<file path="config.mk">
export PLATFORM = ihp-sg13g2
export DESIGN_NAME = decode_stage_module_flat
export DESIGN_NICKNAME = d
export VERILOG_FILES = /design/src/rtl/decode_stage_module_if.sv /design/src/rtl/decode_stage_module.sv /design/src/flat_wrapper.sv
export SDC_FILE = /design/constraint.sdc
export NUM_CORES = 2
export LEC_CHECK = 0
export BUFFER_PORTS_ARGS = -buffer_cell sg13g2_buf_2
export CAP_MARGIN = 5
export CORE_ASPECT_RATIO = 1.1
export CORE_UTILIZATION = 25
export DETAILED_ROUTE_END_ITERATION = 8
export SYNTH_ARGS = -nofsm -noshare
export SYNTH_HDL_FRONTEND = slang
export SYNTH_SLANG_ARGS = --single-unit
</file>
<file path="constraint.sdc">
create_clock -name clk -period 1.5 [get_ports clk]
set_input_delay 0 -clock clk [delete_from_list [all_inputs] [get_ports clk]]
set_output_delay 0 -clock clk [all_outputs]
set_load 0.05 [all_outputs]
</file>
<file path="src/rtl/decode_stage_module_if.sv">
// decode_stage_module_if: fetch-side inputs, writeback port and ID/EX outputs of the decode stage.
// Revision: 1.0
`default_nettype none

interface decode_stage_module_if #(
  parameter int XLEN = 32
);
  logic [31:0]     InstrD;
  logic [XLEN-1:0] PCD;
  logic [XLEN-1:0] PCPlus4D;
  logic            RegWriteW;
  logic [4:0]      RDW;
  logic [XLEN-1:0] ResultW;

  logic            RegWriteE;
  logic [1:0]      ResultSrcE;
  logic            MemWriteE;
  logic            JumpE;
  logic            BranchE;
  logic [2:0]      ALUControlE;
  logic            ALUSrcE;
  logic [XLEN-1:0] RD1E;
  logic [XLEN-1:0] RD2E;
  logic [XLEN-1:0] ImmExtE;
  logic [4:0]      RDE;
  logic [XLEN-1:0] PCE;
  logic [XLEN-1:0] PCPlus4E;

  modport master (
    output InstrD, PCD, PCPlus4D, RegWriteW, RDW, ResultW,
    input  RegWriteE, ResultSrcE, MemWriteE, JumpE, BranchE, ALUControlE,
           ALUSrcE, RD1E, RD2E, ImmExtE, RDE, PCE, PCPlus4E
  );

  modport slave (
    input  InstrD, PCD, PCPlus4D, RegWriteW, RDW, ResultW,
    output RegWriteE, ResultSrcE, MemWriteE, JumpE, BranchE, ALUControlE,
           ALUSrcE, RD1E, RD2E, ImmExtE, RDE, PCE, PCPlus4E
  );
endinterface

`default_nettype wire

</file>
<file path="src/rtl/decode_stage_module.sv">
// decode_stage_module: RV32I-subset decode, 32x32 register file with write-through, ID/EX registers.
// Revision: 1.0
`default_nettype none

module decode_stage_module #(
  parameter int REG_COUNT = 32,
  parameter int XLEN      = 32
) (
  input  wire logic            clk,
  input  wire logic            rst,
  decode_stage_module_if.slave bus
);
  localparam logic [6:0] c_OP_LW   = 7'b0000011;
  localparam logic [6:0] c_OP_SW   = 7'b0100011;
  localparam logic [6:0] c_OP_R    = 7'b0110011;
  localparam logic [6:0] c_OP_I    = 7'b0010011;
  localparam logic [6:0] c_OP_BEQ  = 7'b1100011;
  localparam logic [6:0] c_OP_JAL  = 7'b1101111;
  localparam logic [2:0] c_ALU_ADD = 3'b000;
  localparam logic [2:0] c_ALU_SUB = 3'b001;
  localparam logic [2:0] c_ALU_AND = 3'b010;
  localparam logic [2:0] c_ALU_OR  = 3'b011;
  localparam logic [2:0] c_ALU_SLT = 3'b101;

  logic [XLEN-1:0] r_rf [REG_COUNT];

  logic [6:0]      w_opcode;
  logic [2:0]      w_funct3;
  logic [4:0]      w_rs1;
  logic [4:0]      w_rs2;
  logic [XLEN-1:0] w_imm_i;
  logic [XLEN-1:0] w_imm_s;
  logic [XLEN-1:0] w_imm_b;
  logic [XLEN-1:0] w_imm_j;
  logic [2:0]      w_alu_f3;
  logic            w_wb_en;
  logic [XLEN-1:0] w_rd1;
  logic [XLEN-1:0] w_rd2;

  logic            w_reg_write;
  logic [1:0]      w_result_src;
  logic            w_mem_write;
  logic            w_jump;
  logic            w_branch;
  logic [2:0]      w_alu_ctl;
  logic            w_alu_src;
  logic [XLEN-1:0] w_imm;

  assign w_opcode = bus.InstrD[6:0];
  assign w_funct3 = bus.InstrD[14:12];
  assign w_rs1    = bus.InstrD[19:15];
  assign w_rs2    = bus.InstrD[24:20];

  assign w_imm_i = {{(XLEN-12){bus.InstrD[31]}}, bus.InstrD[31:20]};
  assign w_imm_s = {{(XLEN-12){bus.InstrD[31]}}, bus.InstrD[31:25], bus.InstrD[11:7]};
  assign w_imm_b = {{(XLEN-12){bus.InstrD[31]}}, bus.InstrD[7], bus.InstrD[30:25],
                    bus.InstrD[11:8], 1'b0};
  assign w_imm_j = {{(XLEN-20){bus.InstrD[31]}}, bus.InstrD[19:12], bus.InstrD[20],
                    bus.InstrD[30:21], 1'b0};

  always_comb begin
    w_alu_f3 = c_ALU_ADD;
    case (w_funct3)
      3'b111:  w_alu_f3 = c_ALU_AND;
      3'b110:  w_alu_f3 = c_ALU_OR;
      3'b010:  w_alu_f3 = c_ALU_SLT;
      default: w_alu_f3 = c_ALU_ADD;
    endcase
  end

  always_comb begin
    w_reg_write  = 1'b0;
    w_result_src = 2'b00;
    w_mem_write  = 1'b0;
    w_jump       = 1'b0;
    w_branch     = 1'b0;
    w_alu_ctl    = c_ALU_ADD;
    w_alu_src    = 1'b0;
    w_imm        = '0;
    case (w_opcode)
      c_OP_LW: begin
        w_reg_write  = 1'b1;
        w_result_src = 2'b01;
        w_alu_src    = 1'b1;
        w_imm        = w_imm_i;
      end
      c_OP_SW: begin
        w_mem_write = 1'b1;
        w_alu_src   = 1'b1;
        w_imm       = w_imm_s;
      end
      c_OP_R: begin
        w_reg_write = 1'b1;
        w_alu_ctl   = (w_funct3 == 3'b000 && bus.InstrD[30]) ? c_ALU_SUB : w_alu_f3;
      end
      c_OP_I: begin
        w_reg_write = 1'b1;
        w_alu_src   = 1'b1;
        w_imm       = w_imm_i;
        w_alu_ctl   = w_alu_f3;
      end
      c_OP_BEQ: begin
        w_branch  = 1'b1;
        w_imm     = w_imm_b;
        w_alu_ctl = c_ALU_SUB;
      end
      c_OP_JAL: begin
        w_reg_write  = 1'b1;
        w_jump       = 1'b1;
        w_result_src = 2'b10;
        w_imm        = w_imm_j;
      end
      default: ;
    endcase
  end

  // A same-cycle writeback wins over the stored value so dependent reads see the new data.
  assign w_wb_en = bus.RegWriteW && (bus.RDW != 5'd0);
  assign w_rd1 = (w_rs1 == 5'd0) ? '0 :
                 (w_wb_en && bus.RDW == w_rs1) ? bus.ResultW : r_rf[w_rs1];
  assign w_rd2 = (w_rs2 == 5'd0) ? '0 :
                 (w_wb_en && bus.RDW == w_rs2) ? bus.ResultW : r_rf[w_rs2];

  always_ff @(posedge clk or negedge rst) begin
    if (!rst) begin
      for (int i = 0; i < REG_COUNT; i++) begin
        r_rf[i] <= '0;
      end
    end else if (w_wb_en) begin
      r_rf[bus.RDW] <= bus.ResultW;
    end
  end

  always_ff @(posedge clk or negedge rst) begin
    if (!rst) begin
      bus.RegWriteE   <= 1'b0;
      bus.ResultSrcE  <= 2'b00;
      bus.MemWriteE   <= 1'b0;
      bus.JumpE       <= 1'b0;
      bus.BranchE     <= 1'b0;
      bus.ALUControlE <= 3'b000;
      bus.ALUSrcE     <= 1'b0;
      bus.RD1E        <= '0;
      bus.RD2E        <= '0;
      bus.ImmExtE     <= '0;
      bus.RDE         <= 5'd0;
      bus.PCE         <= '0;
      bus.PCPlus4E    <= '0;
    end else begin
      bus.RegWriteE   <= w_reg_write;
      bus.ResultSrcE  <= w_result_src;
      bus.MemWriteE   <= w_mem_write;
      bus.JumpE       <= w_jump;
      bus.BranchE     <= w_branch;
      bus.ALUControlE <= w_alu_ctl;
      bus.ALUSrcE     <= w_alu_src;
      bus.RD1E        <= w_rd1;
      bus.RD2E        <= w_rd2;
      bus.ImmExtE     <= w_imm;
      bus.RDE         <= bus.InstrD[11:7];
      bus.PCE         <= bus.PCD;
      bus.PCPlus4E    <= bus.PCPlus4D;
    end
  end
endmodule

`default_nettype wire

</file>
<file path="src/flat_wrapper.sv">
// flat-port wrapper written by rule: the top's interface ports become plain ports
module decode_stage_module_flat 
#(
  parameter int REG_COUNT = 32,
  parameter int XLEN      = 32
)
  (clk, rst, bus_InstrD, bus_PCD, bus_PCPlus4D, bus_RegWriteW, bus_RDW, bus_ResultW, bus_RegWriteE, bus_ResultSrcE, bus_MemWriteE, bus_JumpE, bus_BranchE, bus_ALUControlE, bus_ALUSrcE, bus_RD1E, bus_RD2E, bus_ImmExtE, bus_RDE, bus_PCE, bus_PCPlus4E);
  decode_stage_module_if #(.XLEN(XLEN)) bus_i ();
  input  wire logic clk;
  input  wire logic rst;
  input wire logic [$bits(bus_i.InstrD)-1:0] bus_InstrD;
  input wire logic [$bits(bus_i.PCD)-1:0] bus_PCD;
  input wire logic [$bits(bus_i.PCPlus4D)-1:0] bus_PCPlus4D;
  input wire logic [$bits(bus_i.RegWriteW)-1:0] bus_RegWriteW;
  input wire logic [$bits(bus_i.RDW)-1:0] bus_RDW;
  input wire logic [$bits(bus_i.ResultW)-1:0] bus_ResultW;
  output wire logic [$bits(bus_i.RegWriteE)-1:0] bus_RegWriteE;
  output wire logic [$bits(bus_i.ResultSrcE)-1:0] bus_ResultSrcE;
  output wire logic [$bits(bus_i.MemWriteE)-1:0] bus_MemWriteE;
  output wire logic [$bits(bus_i.JumpE)-1:0] bus_JumpE;
  output wire logic [$bits(bus_i.BranchE)-1:0] bus_BranchE;
  output wire logic [$bits(bus_i.ALUControlE)-1:0] bus_ALUControlE;
  output wire logic [$bits(bus_i.ALUSrcE)-1:0] bus_ALUSrcE;
  output wire logic [$bits(bus_i.RD1E)-1:0] bus_RD1E;
  output wire logic [$bits(bus_i.RD2E)-1:0] bus_RD2E;
  output wire logic [$bits(bus_i.ImmExtE)-1:0] bus_ImmExtE;
  output wire logic [$bits(bus_i.RDE)-1:0] bus_RDE;
  output wire logic [$bits(bus_i.PCE)-1:0] bus_PCE;
  output wire logic [$bits(bus_i.PCPlus4E)-1:0] bus_PCPlus4E;
  assign bus_i.InstrD = bus_InstrD;
  assign bus_i.PCD = bus_PCD;
  assign bus_i.PCPlus4D = bus_PCPlus4D;
  assign bus_i.RegWriteW = bus_RegWriteW;
  assign bus_i.RDW = bus_RDW;
  assign bus_i.ResultW = bus_ResultW;
  assign bus_RegWriteE = bus_i.RegWriteE;
  assign bus_ResultSrcE = bus_i.ResultSrcE;
  assign bus_MemWriteE = bus_i.MemWriteE;
  assign bus_JumpE = bus_i.JumpE;
  assign bus_BranchE = bus_i.BranchE;
  assign bus_ALUControlE = bus_i.ALUControlE;
  assign bus_ALUSrcE = bus_i.ALUSrcE;
  assign bus_RD1E = bus_i.RD1E;
  assign bus_RD2E = bus_i.RD2E;
  assign bus_ImmExtE = bus_i.ImmExtE;
  assign bus_RDE = bus_i.RDE;
  assign bus_PCE = bus_i.PCE;
  assign bus_PCPlus4E = bus_i.PCPlus4E;
  decode_stage_module #(.REG_COUNT(REG_COUNT), .XLEN(XLEN)) u_core (.clk(clk), .rst(rst), .bus(bus_i));
endmodule
</file>
<file path="ihp-sg13g2_excerpts/config.mk">
# From ihp-sg13g2/config.mk (excerpt)
# A value set with ?= is a default, which the design's own settings replace.
export DONT_USE_CELLS += \
sg13g2_lgcp_1 \
sg13g2_sighold \
sg13g2_slgcp_1 \
sg13g2_dfrbp_2
export MIN_ROUTING_LAYER    ?= Metal2
export MAX_ROUTING_LAYER    ?= Metal5
</file>
<file path="ihp-sg13g2_excerpts/tech.lef">
# From ihp-sg13g2/lef/sg13g2_tech.lef (excerpt)
LAYER Metal2
  TYPE ROUTING ;
  DIRECTION VERTICAL ;
  PITCH 0.48 ;
  WIDTH 0.20 ;
END Metal2
LAYER Metal3
  TYPE ROUTING ;
  DIRECTION HORIZONTAL ;
  PITCH 0.42 ;
  WIDTH 0.20 ;
END Metal3
LAYER Metal4
  TYPE ROUTING ;
  DIRECTION VERTICAL ;
  PITCH 0.48 ;
  WIDTH 0.20 ;
END Metal4
LAYER Metal5
  TYPE ROUTING ;
  DIRECTION HORIZONTAL ;
  PITCH 0.42 ;
  WIDTH 0.20 ;
END Metal5
# From ihp-sg13g2/lef/sg13g2_stdcell.lef (excerpt)
SITE CoreSite
  CLASS CORE ;
  SIZE 0.48 BY 3.78 ;
END CoreSite
</file>
<file path="ihp-sg13g2_excerpts/setRC.tcl">
# From ihp-sg13g2/setRC.tcl (excerpt)
# kohm/um and pF/um, for estimates until the routed wires are extracted.
set_layer_rc -layer Metal2 -resistance 2.53519E-03 -capacitance 1.69121E-04
set_layer_rc -layer Metal3 -resistance 1.54329E-03 -capacitance 1.82832E-04
set_layer_rc -layer Metal4 -resistance 6.31424E-04 -capacitance 1.66454E-04
set_layer_rc -layer Metal5 -resistance 6.84051E-04 -capacitance 8.57431E-05
set_wire_rc -signal -resistance 2.07259E-03 -capacitance 1.73072E-04
set_wire_rc -clock -resistance 2.48603E-03 -capacitance 1.44812E-04
</file>
<file path="ihp-sg13g2_excerpts/cells.lib">
/* An excerpt, not the whole library; the values are those that the flow read. It holds, for a
   selection of cell families, the type with the most total area after synthesis. Some cells of the
   worst setup path after layout are included. Some of that path's arcs have their delay table, in
   full. Of an arc's conditions, only those that set its delay on the path are kept. Further tables
   are examples, with their first few index points only. Everything else is left out. */
/* ihp-sg13g2/lib/sg13g2_stdcell_typ_1p20V_25C.lib */
library (sg13g2_stdcell_typ_1p20V_25C) {
  delay_model : table_lookup;
  capacitive_load_unit (1,pf);
  leakage_power_unit : "1pW";
  time_unit : "1ns";
  voltage_unit : "1V";
  input_threshold_pct_fall : 50;
  input_threshold_pct_rise : 50;
  nom_temperature : 25;
  nom_voltage : 1.2;
  output_threshold_pct_fall : 50;
  output_threshold_pct_rise : 50;
  slew_lower_threshold_pct_fall : 20;
  slew_lower_threshold_pct_rise : 20;
  slew_upper_threshold_pct_fall : 80;
  slew_upper_threshold_pct_rise : 80;
  operating_conditions (sg13g2_stdcell_typ_1p20V_25C) {
    process : 1;
    temperature : 25;
    voltage : 1.2;
  }
  power_lut_template (POWER_7x7ds1) {
    variable_1 : input_transition_time;
    variable_2 : total_output_net_capacitance;
  }
  lu_table_template (TIMING_DELAY_7x7ds1) {
    variable_1 : input_net_transition;
    variable_2 : total_output_net_capacitance;
  }
  power_lut_template (passive_POWER_7x1ds1) {
    variable_1 : input_transition_time;
  }
  cell (sg13g2_a22oi_1) {
    area : 10.8486;
    pin (Y) {
      direction : "output";
      function : "!((A1*A2)+(B1*B2))";
      timing () {
        related_pin : "B1";
        timing_sense : negative_unate;
        timing_type : combinational;
        when : "(A1 * !A2)";
        cell_fall (TIMING_DELAY_7x7ds1) {
          index_1 ("0.0186, 0.0966, 0.174, 0.3294, 0.6408, 1.263, 2.5074");
          index_2 ("0.001, 0.0234, 0.039, 0.0648, 0.108, 0.18, 0.3");
          values ( \
            "0.0392895, 0.132523, 0.196442, 0.30198, 0.478713, 0.772767, 1.26256", \
            "0.0650739, 0.169775, 0.234439, 0.340291, 0.517098, 0.811561, 1.30114", \
            "0.0807496, 0.201356, 0.269038, 0.376183, 0.553323, 0.847641, 1.33809", \
            "0.101953, 0.253105, 0.329126, 0.443632, 0.624518, 0.919581, 1.40981", \
            "0.129183, 0.333669, 0.427206, 0.559187, 0.756708, 1.06264, 1.55541", \
            "0.164868, 0.452975, 0.575339, 0.742205, 0.976654, 1.3183, 1.8381", \
            "0.213162, 0.613124, 0.787726, 1.0131, 1.31454, 1.73101, 2.32556" \
          );
        }
      }
    }
    pin (A1) {
      direction : "input";
      capacitance : 0.00310361;
    }
    pin (A2) {
      direction : "input";
      capacitance : 0.00309569;
    }
    pin (B1) {
      direction : "input";
      capacitance : 0.00303787;
    }
    pin (B2) {
      direction : "input";
      capacitance : 0.00301539;
    }
  }
  cell (sg13g2_buf_4) {
    area : 14.5152;
    cell_leakage_power : 337.354;
    pin (X) {
      direction : "output";
      function : "A";
    }
    pin (A) {
      direction : "input";
      capacitance : 0.00370215;
    }
  }
  cell (sg13g2_dfrbpq_1) {
    area : 48.9888;
    cell_leakage_power : 510.516;
    pin (Q) {
      direction : "output";
      function : "IQ";
    }
    pin (CLK) {
      direction : "input";
      capacitance : 0.00276968;
      internal_power () {
        rise_power (passive_POWER_7x1ds1) {
          index_1 ("0.0186, 0.0966, 0.174");
          values ( \
            "0.0110468, 0.0106605, 0.0106869" \
          );
        }
      }
    }
    pin (D) {
      direction : "input";
      capacitance : 0.00141962;
    }
    pin (RESET_B) {
      direction : "input";
      capacitance : 0.00508666;
    }
    ff (IQ,IQN) {
      clear : "RESET_B'";
      clocked_on : "CLK";
      next_state : "D";
    }
  }
  cell (sg13g2_dlygate4sd3_1) {
    area : 16.3296;
    pin (X) {
      direction : "output";
      function : "A";
      timing () {
        related_pin : "A";
        timing_sense : positive_unate;
        timing_type : combinational;
        cell_rise (TIMING_DELAY_7x7ds1) {
          index_1 ("0.0186, 0.0966, 0.174, 0.3294, 0.6408, 1.263, 2.5074");
          index_2 ("0.001, 0.0234, 0.039, 0.0648, 0.108, 0.18, 0.3");
          values ( \
            "0.345051, 0.422955, 0.467798, 0.540285, 0.660611, 0.859992, 1.19218", \
            "0.385669, 0.463611, 0.508373, 0.581009, 0.70106, 0.900757, 1.23277", \
            "0.415674, 0.493533, 0.53849, 0.610883, 0.731079, 0.930462, 1.26296", \
            "0.461351, 0.539393, 0.584227, 0.656789, 0.776793, 0.976513, 1.30874", \
            "0.528205, 0.60632, 0.651133, 0.723748, 0.843957, 1.04332, 1.37549", \
            "0.623385, 0.701443, 0.746487, 0.818748, 0.938895, 1.13876, 1.4709", \
            "0.743936, 0.822147, 0.867085, 0.939523, 1.05976, 1.25922, 1.59155" \
          );
        }
      }
    }
    pin (A) {
      direction : "input";
      capacitance : 0.00150175;
    }
  }
  cell (sg13g2_mux2_1) {
    area : 18.144;
    cell_leakage_power : 246.339;
    pin (X) {
      direction : "output";
      function : "(!S*A0)+(S*A1)";
      internal_power () {
        related_pin : "S";
        rise_power (POWER_7x7ds1) {
          index_1 ("0.0186, 0.0966");
          index_2 ("0.001, 0.0234, 0.039");
          values ( \
            "0.00907677, 0.00945737, 0.00948487", \
            "0.00898543, 0.00934673, 0.00940513" \
          );
        }
      }
    }
    pin (A0) {
      direction : "input";
      capacitance : 0.00278055;
    }
    pin (A1) {
      direction : "input";
      capacitance : 0.00288461;
    }
    pin (S) {
      direction : "input";
      capacitance : 0.00505031;
    }
  }
  cell (sg13g2_nor3_2) {
    area : 16.3296;
    pin (Y) {
      direction : "output";
      function : "!(A+B+C)";
      timing () {
        related_pin : "B";
        timing_sense : negative_unate;
        timing_type : combinational;
        cell_rise (TIMING_DELAY_7x7ds1) {
          index_1 ("0.0186, 0.0966, 0.174, 0.3294, 0.6408, 1.263, 2.5074");
          index_2 ("0.001, 0.0468, 0.078, 0.1296, 0.216, 0.36, 0.6");
          values ( \
            "0.0646975, 0.269395, 0.406645, 0.633352, 1.01275, 1.64505, 2.69874", \
            "0.0892436, 0.298488, 0.43628, 0.663492, 1.04352, 1.67575, 2.72967", \
            "0.103805, 0.324675, 0.46273, 0.689967, 1.07028, 1.70316, 2.75697", \
            "0.121817, 0.374676, 0.516109, 0.744561, 1.12484, 1.75806, 2.81241", \
            "0.144463, 0.459076, 0.61494, 0.853322, 1.23753, 1.87139, 2.92623", \
            "0.178861, 0.584793, 0.771326, 1.04058, 1.44919, 2.09473, 3.1501", \
            "0.233236, 0.762208, 1.00207, 1.33103, 1.8054, 2.50736, 3.5984" \
          );
        }
      }
    }
    pin (A) {
      direction : "input";
      capacitance : 0.00575969;
    }
    pin (B) {
      direction : "input";
      capacitance : 0.0057518;
    }
    pin (C) {
      direction : "input";
      capacitance : 0.00557185;
    }
  }
  cell (sg13g2_o21ai_1) {
    area : 9.072;
    cell_leakage_power : 126.64;
    pin (Y) {
      direction : "output";
      function : "!((A1+A2)*B1)";
    }
    pin (A1) {
      direction : "input";
      capacitance : 0.00337155;
    }
    pin (A2) {
      direction : "input";
      capacitance : 0.0033406;
    }
    pin (B1) {
      direction : "input";
      capacitance : 0.00320963;
    }
  }
}
</file>
# Cells and area after synthesis, for the excerpt's cell types
[synth_cell_usage]
columns = ["cell_type", "count", "total_area_um2"]
rows = [
  ["dfrbpq_1", 1155, 56582.1],
  ["mux2_1", 1043, 18924.2],
  ["buf_4", 160, 2322.4],
  ["o21ai_1", 222, 2014.0],
  ["a22oi_1", 75, 813.6],
  ["nor3_2", 1, 16.3],
  ["types not in the excerpt (27)", 1634, 27493.6],
  ["total", 4290, 108166.2],
]

# Cell delays on the worst setup path of the routed design
# With extracted wires. A load is pins plus wire; the timer also models wire resistance, so a delay can differ from the table's value at that load.
[layout_path_start]
path_type = "input port to flip-flop"
port_arrival_ns = 0.0000
[layout_arcs]
columns = ["cell_type", "arc", "edge_in_out", "input_wire_delay_ns", "in_slew_ns", "fanout", "load_cap_pF", "arc_delay_ns", "t_out_ns"]
rows = [
  ["dlygate4sd3_1", "A->X", "fall->fall", 0.0000, 0.0001, 1, 0.0040, 0.3591, 0.3592],
  ["buf_2", "A->X", "fall->fall", 0.0000, 0.0396, 4, 0.0171, 0.0924, 0.4516],
  ["dlygate4sd3_1", "A->X", "fall->fall", 0.0002, 0.0384, 1, 0.0092, 0.3986, 0.8504],
  ["nor2b_2", "A->Y", "fall->rise", 0.0001, 0.0548, 4, 0.0161, 0.0872, 0.9377],
  ["nand2b_1", "B->Y", "rise->fall", 0.0002, 0.0856, 2, 0.0103, 0.1016, 1.0394],
  ["nor3_2", "B->Y", "fall->rise", 0.0001, 0.0761, 2, 0.0160, 0.1508, 1.1903],
  ["buf_8", "A->X", "rise->rise", 0.0002, 0.1336, 6, 0.0296, 0.1168, 1.3073],
  ["and2_1", "B->X", "rise->rise", 0.0001, 0.0326, 3, 0.0122, 0.1108, 1.4182],
  ["a22oi_1", "B1->Y", "rise->fall", 0.0002, 0.0609, 1, 0.0074, 0.0817, 1.5001],
  ["nand2_1", "B->Y", "fall->rise", 0.0001, 0.0906, 1, 0.0044, 0.0624, 1.5626],
  ["dlygate4sd3_1", "A->X", "rise->rise", 0.0000, 0.0446, 1, 0.0044, 0.3705, 1.9331],
]
[layout_capture]
arrival_time_ns = 1.9331
t_required_ns = 1.8157
setup_slack_ns = -0.1174

==> summary.md <==
| Metric | Value |
|---|---|
| Buf/Inv on CP | `5` |
| Metal2 Use GR | `0.184` |
| Taps Inserted | `0` |
| TritonCTS Buffers | `194` |
| Total Power | `94,400 uW` |
| Clk root buf | `buf_16` |
| Yosys top cell area share | `0.523` |
| Min Clock Period, post-route | `1620 ps` |
| Worst VDD drop | `14.8 mV` |
| CP Launch Type | `input port` |
| Crit Path Category | `in2reg` |
| RSZ-0062 raised after global routing | `no` |
| Initial DRC count | `3,040` |
| Max-fanout violation count | `1` |
| Post-DRT Antenna Nets | `0` |
| Metal4 global-route usage | `0.00412` |
| DIE HEIGHT | `725 um` |
| Fillers | `26.8k` |
| Synth area leader | `dfrbpq_1` |
| Vias | `43.4k` |
| Core Region | `431,000 um2` |
| Cells after Synth | `4,290` |
| Global-route wire length before repair | `430 mm` |
| Final Hold Fails | `0` |
| CP top delay family | `buffers and inverters` |
| Rows | `182` |
| Maximum Capacitance Violations | `0` |
| Sequential element share of the synthesized area | `0.523` |
| GR Util Metal3 | `0.140` |
| CP endpoint kind | `flip-flop` |
| Initial Utilization | `0.251` |
| Area of the multi-input gates | `45,800 um2` |
| Vias per cell | `7.73` |
| Most used cell, CP | `dlygate4sd3_1` |
| Slowest-stage cell, CP | `dlygate4sd3_1` |
| Delay of the slowest critical-path stage | `400 ps` |
| Residual DRC | `0` |
| Area Overhead vs Synth | `21.8%` |
| YS warnings | `1` |
| WP data required | `1820 ps` |
| Vias in the first global route | `44.8k` |
| FF+latch count, synth | `1,155` |
| Setup TNS | `-796 ps` |
| Mapped Area | `108,000 um2` |
| Drt wl/cell | `55.7 um` |
| Top Usage Layer GRT | `Metal2` |
| Largest net degree at the start of global routing | `17` |
| Share of layout cells above drive strength 1 | `0.194` |
| Gr usage total | `0.0810` |
| Final Core Density | `0.306` |
| Largest cells by area after synthesis | `dfrbpq_1, mux2_1, mux4_1` |
| Failing checks | `max-fanout violations, negative setup slack` |
| Min-Delay Path Class | `in2reg` |
| Htree depth | `5` |
| Die ar. | `480,000 um2` |
| CTS Buffer Depth | `4` |
| Status | `finished, violations left` |
| Post-Syn Nets | `4,426` |
| Critical Path AT | `1930 ps` |
| Die width | `662 um` |
| Ports | `311` |
| Final Routed Wirelength | `313 mm` |
| Max FO, Critical Path | `6` |
| Port Buffers | `310` |
| Max-slew violations | `0` |
| Leak Pwr | `19.9 uW` |
| Syn_area_per_cell | `25.2 um2` |
| Setup-failing EPs final | `9` |
| Worst skew pair latency | `440 ps` |
| Worst-path clk slew | `30 ps` |
| Antenna violations before repair | `6` |
| Register area | `56,600 um2` |
| DP HPWL | `236 mm` |
| GR Overflow Total | `0` |
| Worst Skew | `21.7 ps` |
| CTS tree | `done` |
| Power density over the cells | `716 nW/um2` |
| Crit-path cells | `dlygate4sd3_1 -> buf_2 -> dlygate4sd3_1 -> nor2b_2 -> nand2b_1 -> nor3_2 -> buf_8 -> and2_1 -> a22oi_1 -> nand2_1 -> dlygate4sd3_1` |
| Fin nets | `5,736` |
| Worst-margin pin slew | `440 ps` |
| Yosys cell types | `33` |
| Final Cycle Share | `1.08` |
| Worst Slack Setup Final | `-117 ps` |
| DR pass1 iterations | `7` |
| # clock sinks | `1,155` |
| Setup WS pre-CTS | `-256 ps` |
| Slew margin rel. | `0.824` |
| Max Freq | `618 MHz` |
| RePlAce Congestion | `0.505` |
==> repair_timing <==
action	in CTS	in global routing
endpoints found under the hold margin	908	1
setup endpoints to repair	0	11
setup buffers	0	4
hold buffers	227	1
gates resized for setup	0	6
==> path summary, 6_finish.rpt <==
check                                              from                          endpoint  slack [ps]  cells past startpoint
hold reg to reg            u_core.r_rf[501]$_DFFE_PN0P_      u_core.r_rf[501]$_DFFE_PN0P_         300                      2
setup reg to reg           u_core.r_rf[647]$_DFFE_PN0P_      u_core.bus.RD2E[7]$_DFF_PN0_         210                      6
min in group asynchronous                           rst      u_core.r_rf[367]$_DFFE_PN0P_         410                      4
hold / removal                           bus_InstrD[11]   u_core.bus.ImmExtE[4]$_DFF_PN0_         150                      4
setup / recovery                          bus_InstrD[4]  u_core.bus.ImmExtE[11]$_DFF_PN0_        -120                     11
max in group asynchronous                           rst     u_core.bus.RD1E[23]$_DFF_PN0_         520                      6
==> report_power, final <==
part	internal, uW	switching [uW]	total [uW]
clock network	20300	10300	30600
logic	6930	5040	12000
registers	48800	3060	51800
==> final cells by class <==
type                            count  area share
Antenna cell                        1   0.0000413
Clock buffer                      209      0.0719
Clock inverter                      3    0.000151
Inverter                           52     0.00216
Multi-Input combinational cell   2568       0.347
Sequential cell                  1155       0.429
Timing Repair Buffer             1629       0.149
==> worst reg2reg max path: stages, from the launching register on <==
cell      delay [ps]
dfrbpq_1         210
mux4_1           180
nand2b_1          70
o21ai_1          180
a221oi_1         320
o21ai_1          100
o21ai_1          100
==> routing by layer <==
layer	wire length (um)	vias up
Metal1	-	20050
Metal3	150000	1529
Metal5	566	-
Metal4	12700	66
Metal2	150000	21791
==> cells in the mapped netlist, drive strengths merged <==
| master | n |
|---|---|
| a21o | 24 |
| inv | 52 |
| or4 | 4 |
| xor2 | 7 |
| nand3b | 2 |
| nor2b | 26 |
| buf | 515 |
| and2 | 21 |
| nand2b | 109 |
| nor2 | 137 |
| o21ai | 222 |
| xnor2 | 3 |
| or2 | 31 |
| nor4 | 27 |
| dfrbpq | 1155 |
| nor3 | 37 |
| a21oi | 63 |
| nand3 | 30 |
| mux2 | 1043 |
| a22oi | 75 |
| a221oi | 89 |
| nand4 | 23 |
| mux4 | 430 |
| or3 | 10 |
| nand2 | 155 |
==> state kept, by name (all words and copies together), names as in the netlist <==
name and count:
u_core.bus.RD1E 32, u_core.bus.RegWriteE 1, u_core.bus.RDE 5, u_core.bus.MemWriteE 1, u_core.bus.PCPlus4E 32, u_core.r_rf 992, u_core.bus.BranchE 1, u_core.bus.PCE 32
u_core.bus.ALUSrcE 1, u_core.bus.JumpE 1, u_core.bus.ALUControlE 3, u_core.bus.ResultSrcE 1, u_core.bus.RD2E 32, u_core.bus.ImmExtE 21
==> cells by family after synthesis <==
| family | synth area share |
|---|---|
| mux | 0.326 |
| flops | 0.523 |
| simple gates | 0.0490 |
| buf+inv | 0.0539 |
| compound gates | 0.0462 |
| xor+xnor | 0.00134 |
==> placed cells by master, fill, tap and decap left out, drive strengths merged <==
| cell | netlist | layout |
|---|---|---|
| inv | 52 | 55 |
| nand2 | 155 | 155 |
| nand3b | 2 | 2 |
| antennanp | 0 | 1 |
| nor2 | 137 | 137 |
| nand3 | 30 | 30 |
| dlygate4sd3 | 0 | 226 |
| or3 | 10 | 10 |
| nand4 | 23 | 23 |
| dfrbpq | 1155 | 1155 |
| or4 | 4 | 4 |
| o21ai | 222 | 222 |
| and2 | 21 | 21 |
| nor4 | 27 | 27 |
| nor3 | 37 | 37 |
| nor2b | 26 | 26 |
| xnor2 | 3 | 3 |
| mux2 | 1043 | 1043 |
| a21o | 24 | 24 |
| dlygate4sd2 | 0 | 1 |
| a22oi | 75 | 75 |
| buf | 515 | 1611 |
| xor2 | 7 | 7 |
| a221oi | 89 | 89 |
| or2 | 31 | 31 |
| mux4 | 430 | 430 |
| a21oi | 63 | 63 |
| nand2b | 109 | 109 |
==> per-stage QoR <==
stage	hold WS [ps]	area (um2)	cells
4_1_cts	5.22	132000	5612
6_report	153	132000	5617
5_1_grt	16.2	132000	5616
3_3_place_gp	91.3	119000	5172
2_1_floorplan	32.2	108000	4290
3_5_place_dp	91.3	119000	5173
Power figures use the tool's default switching activity.
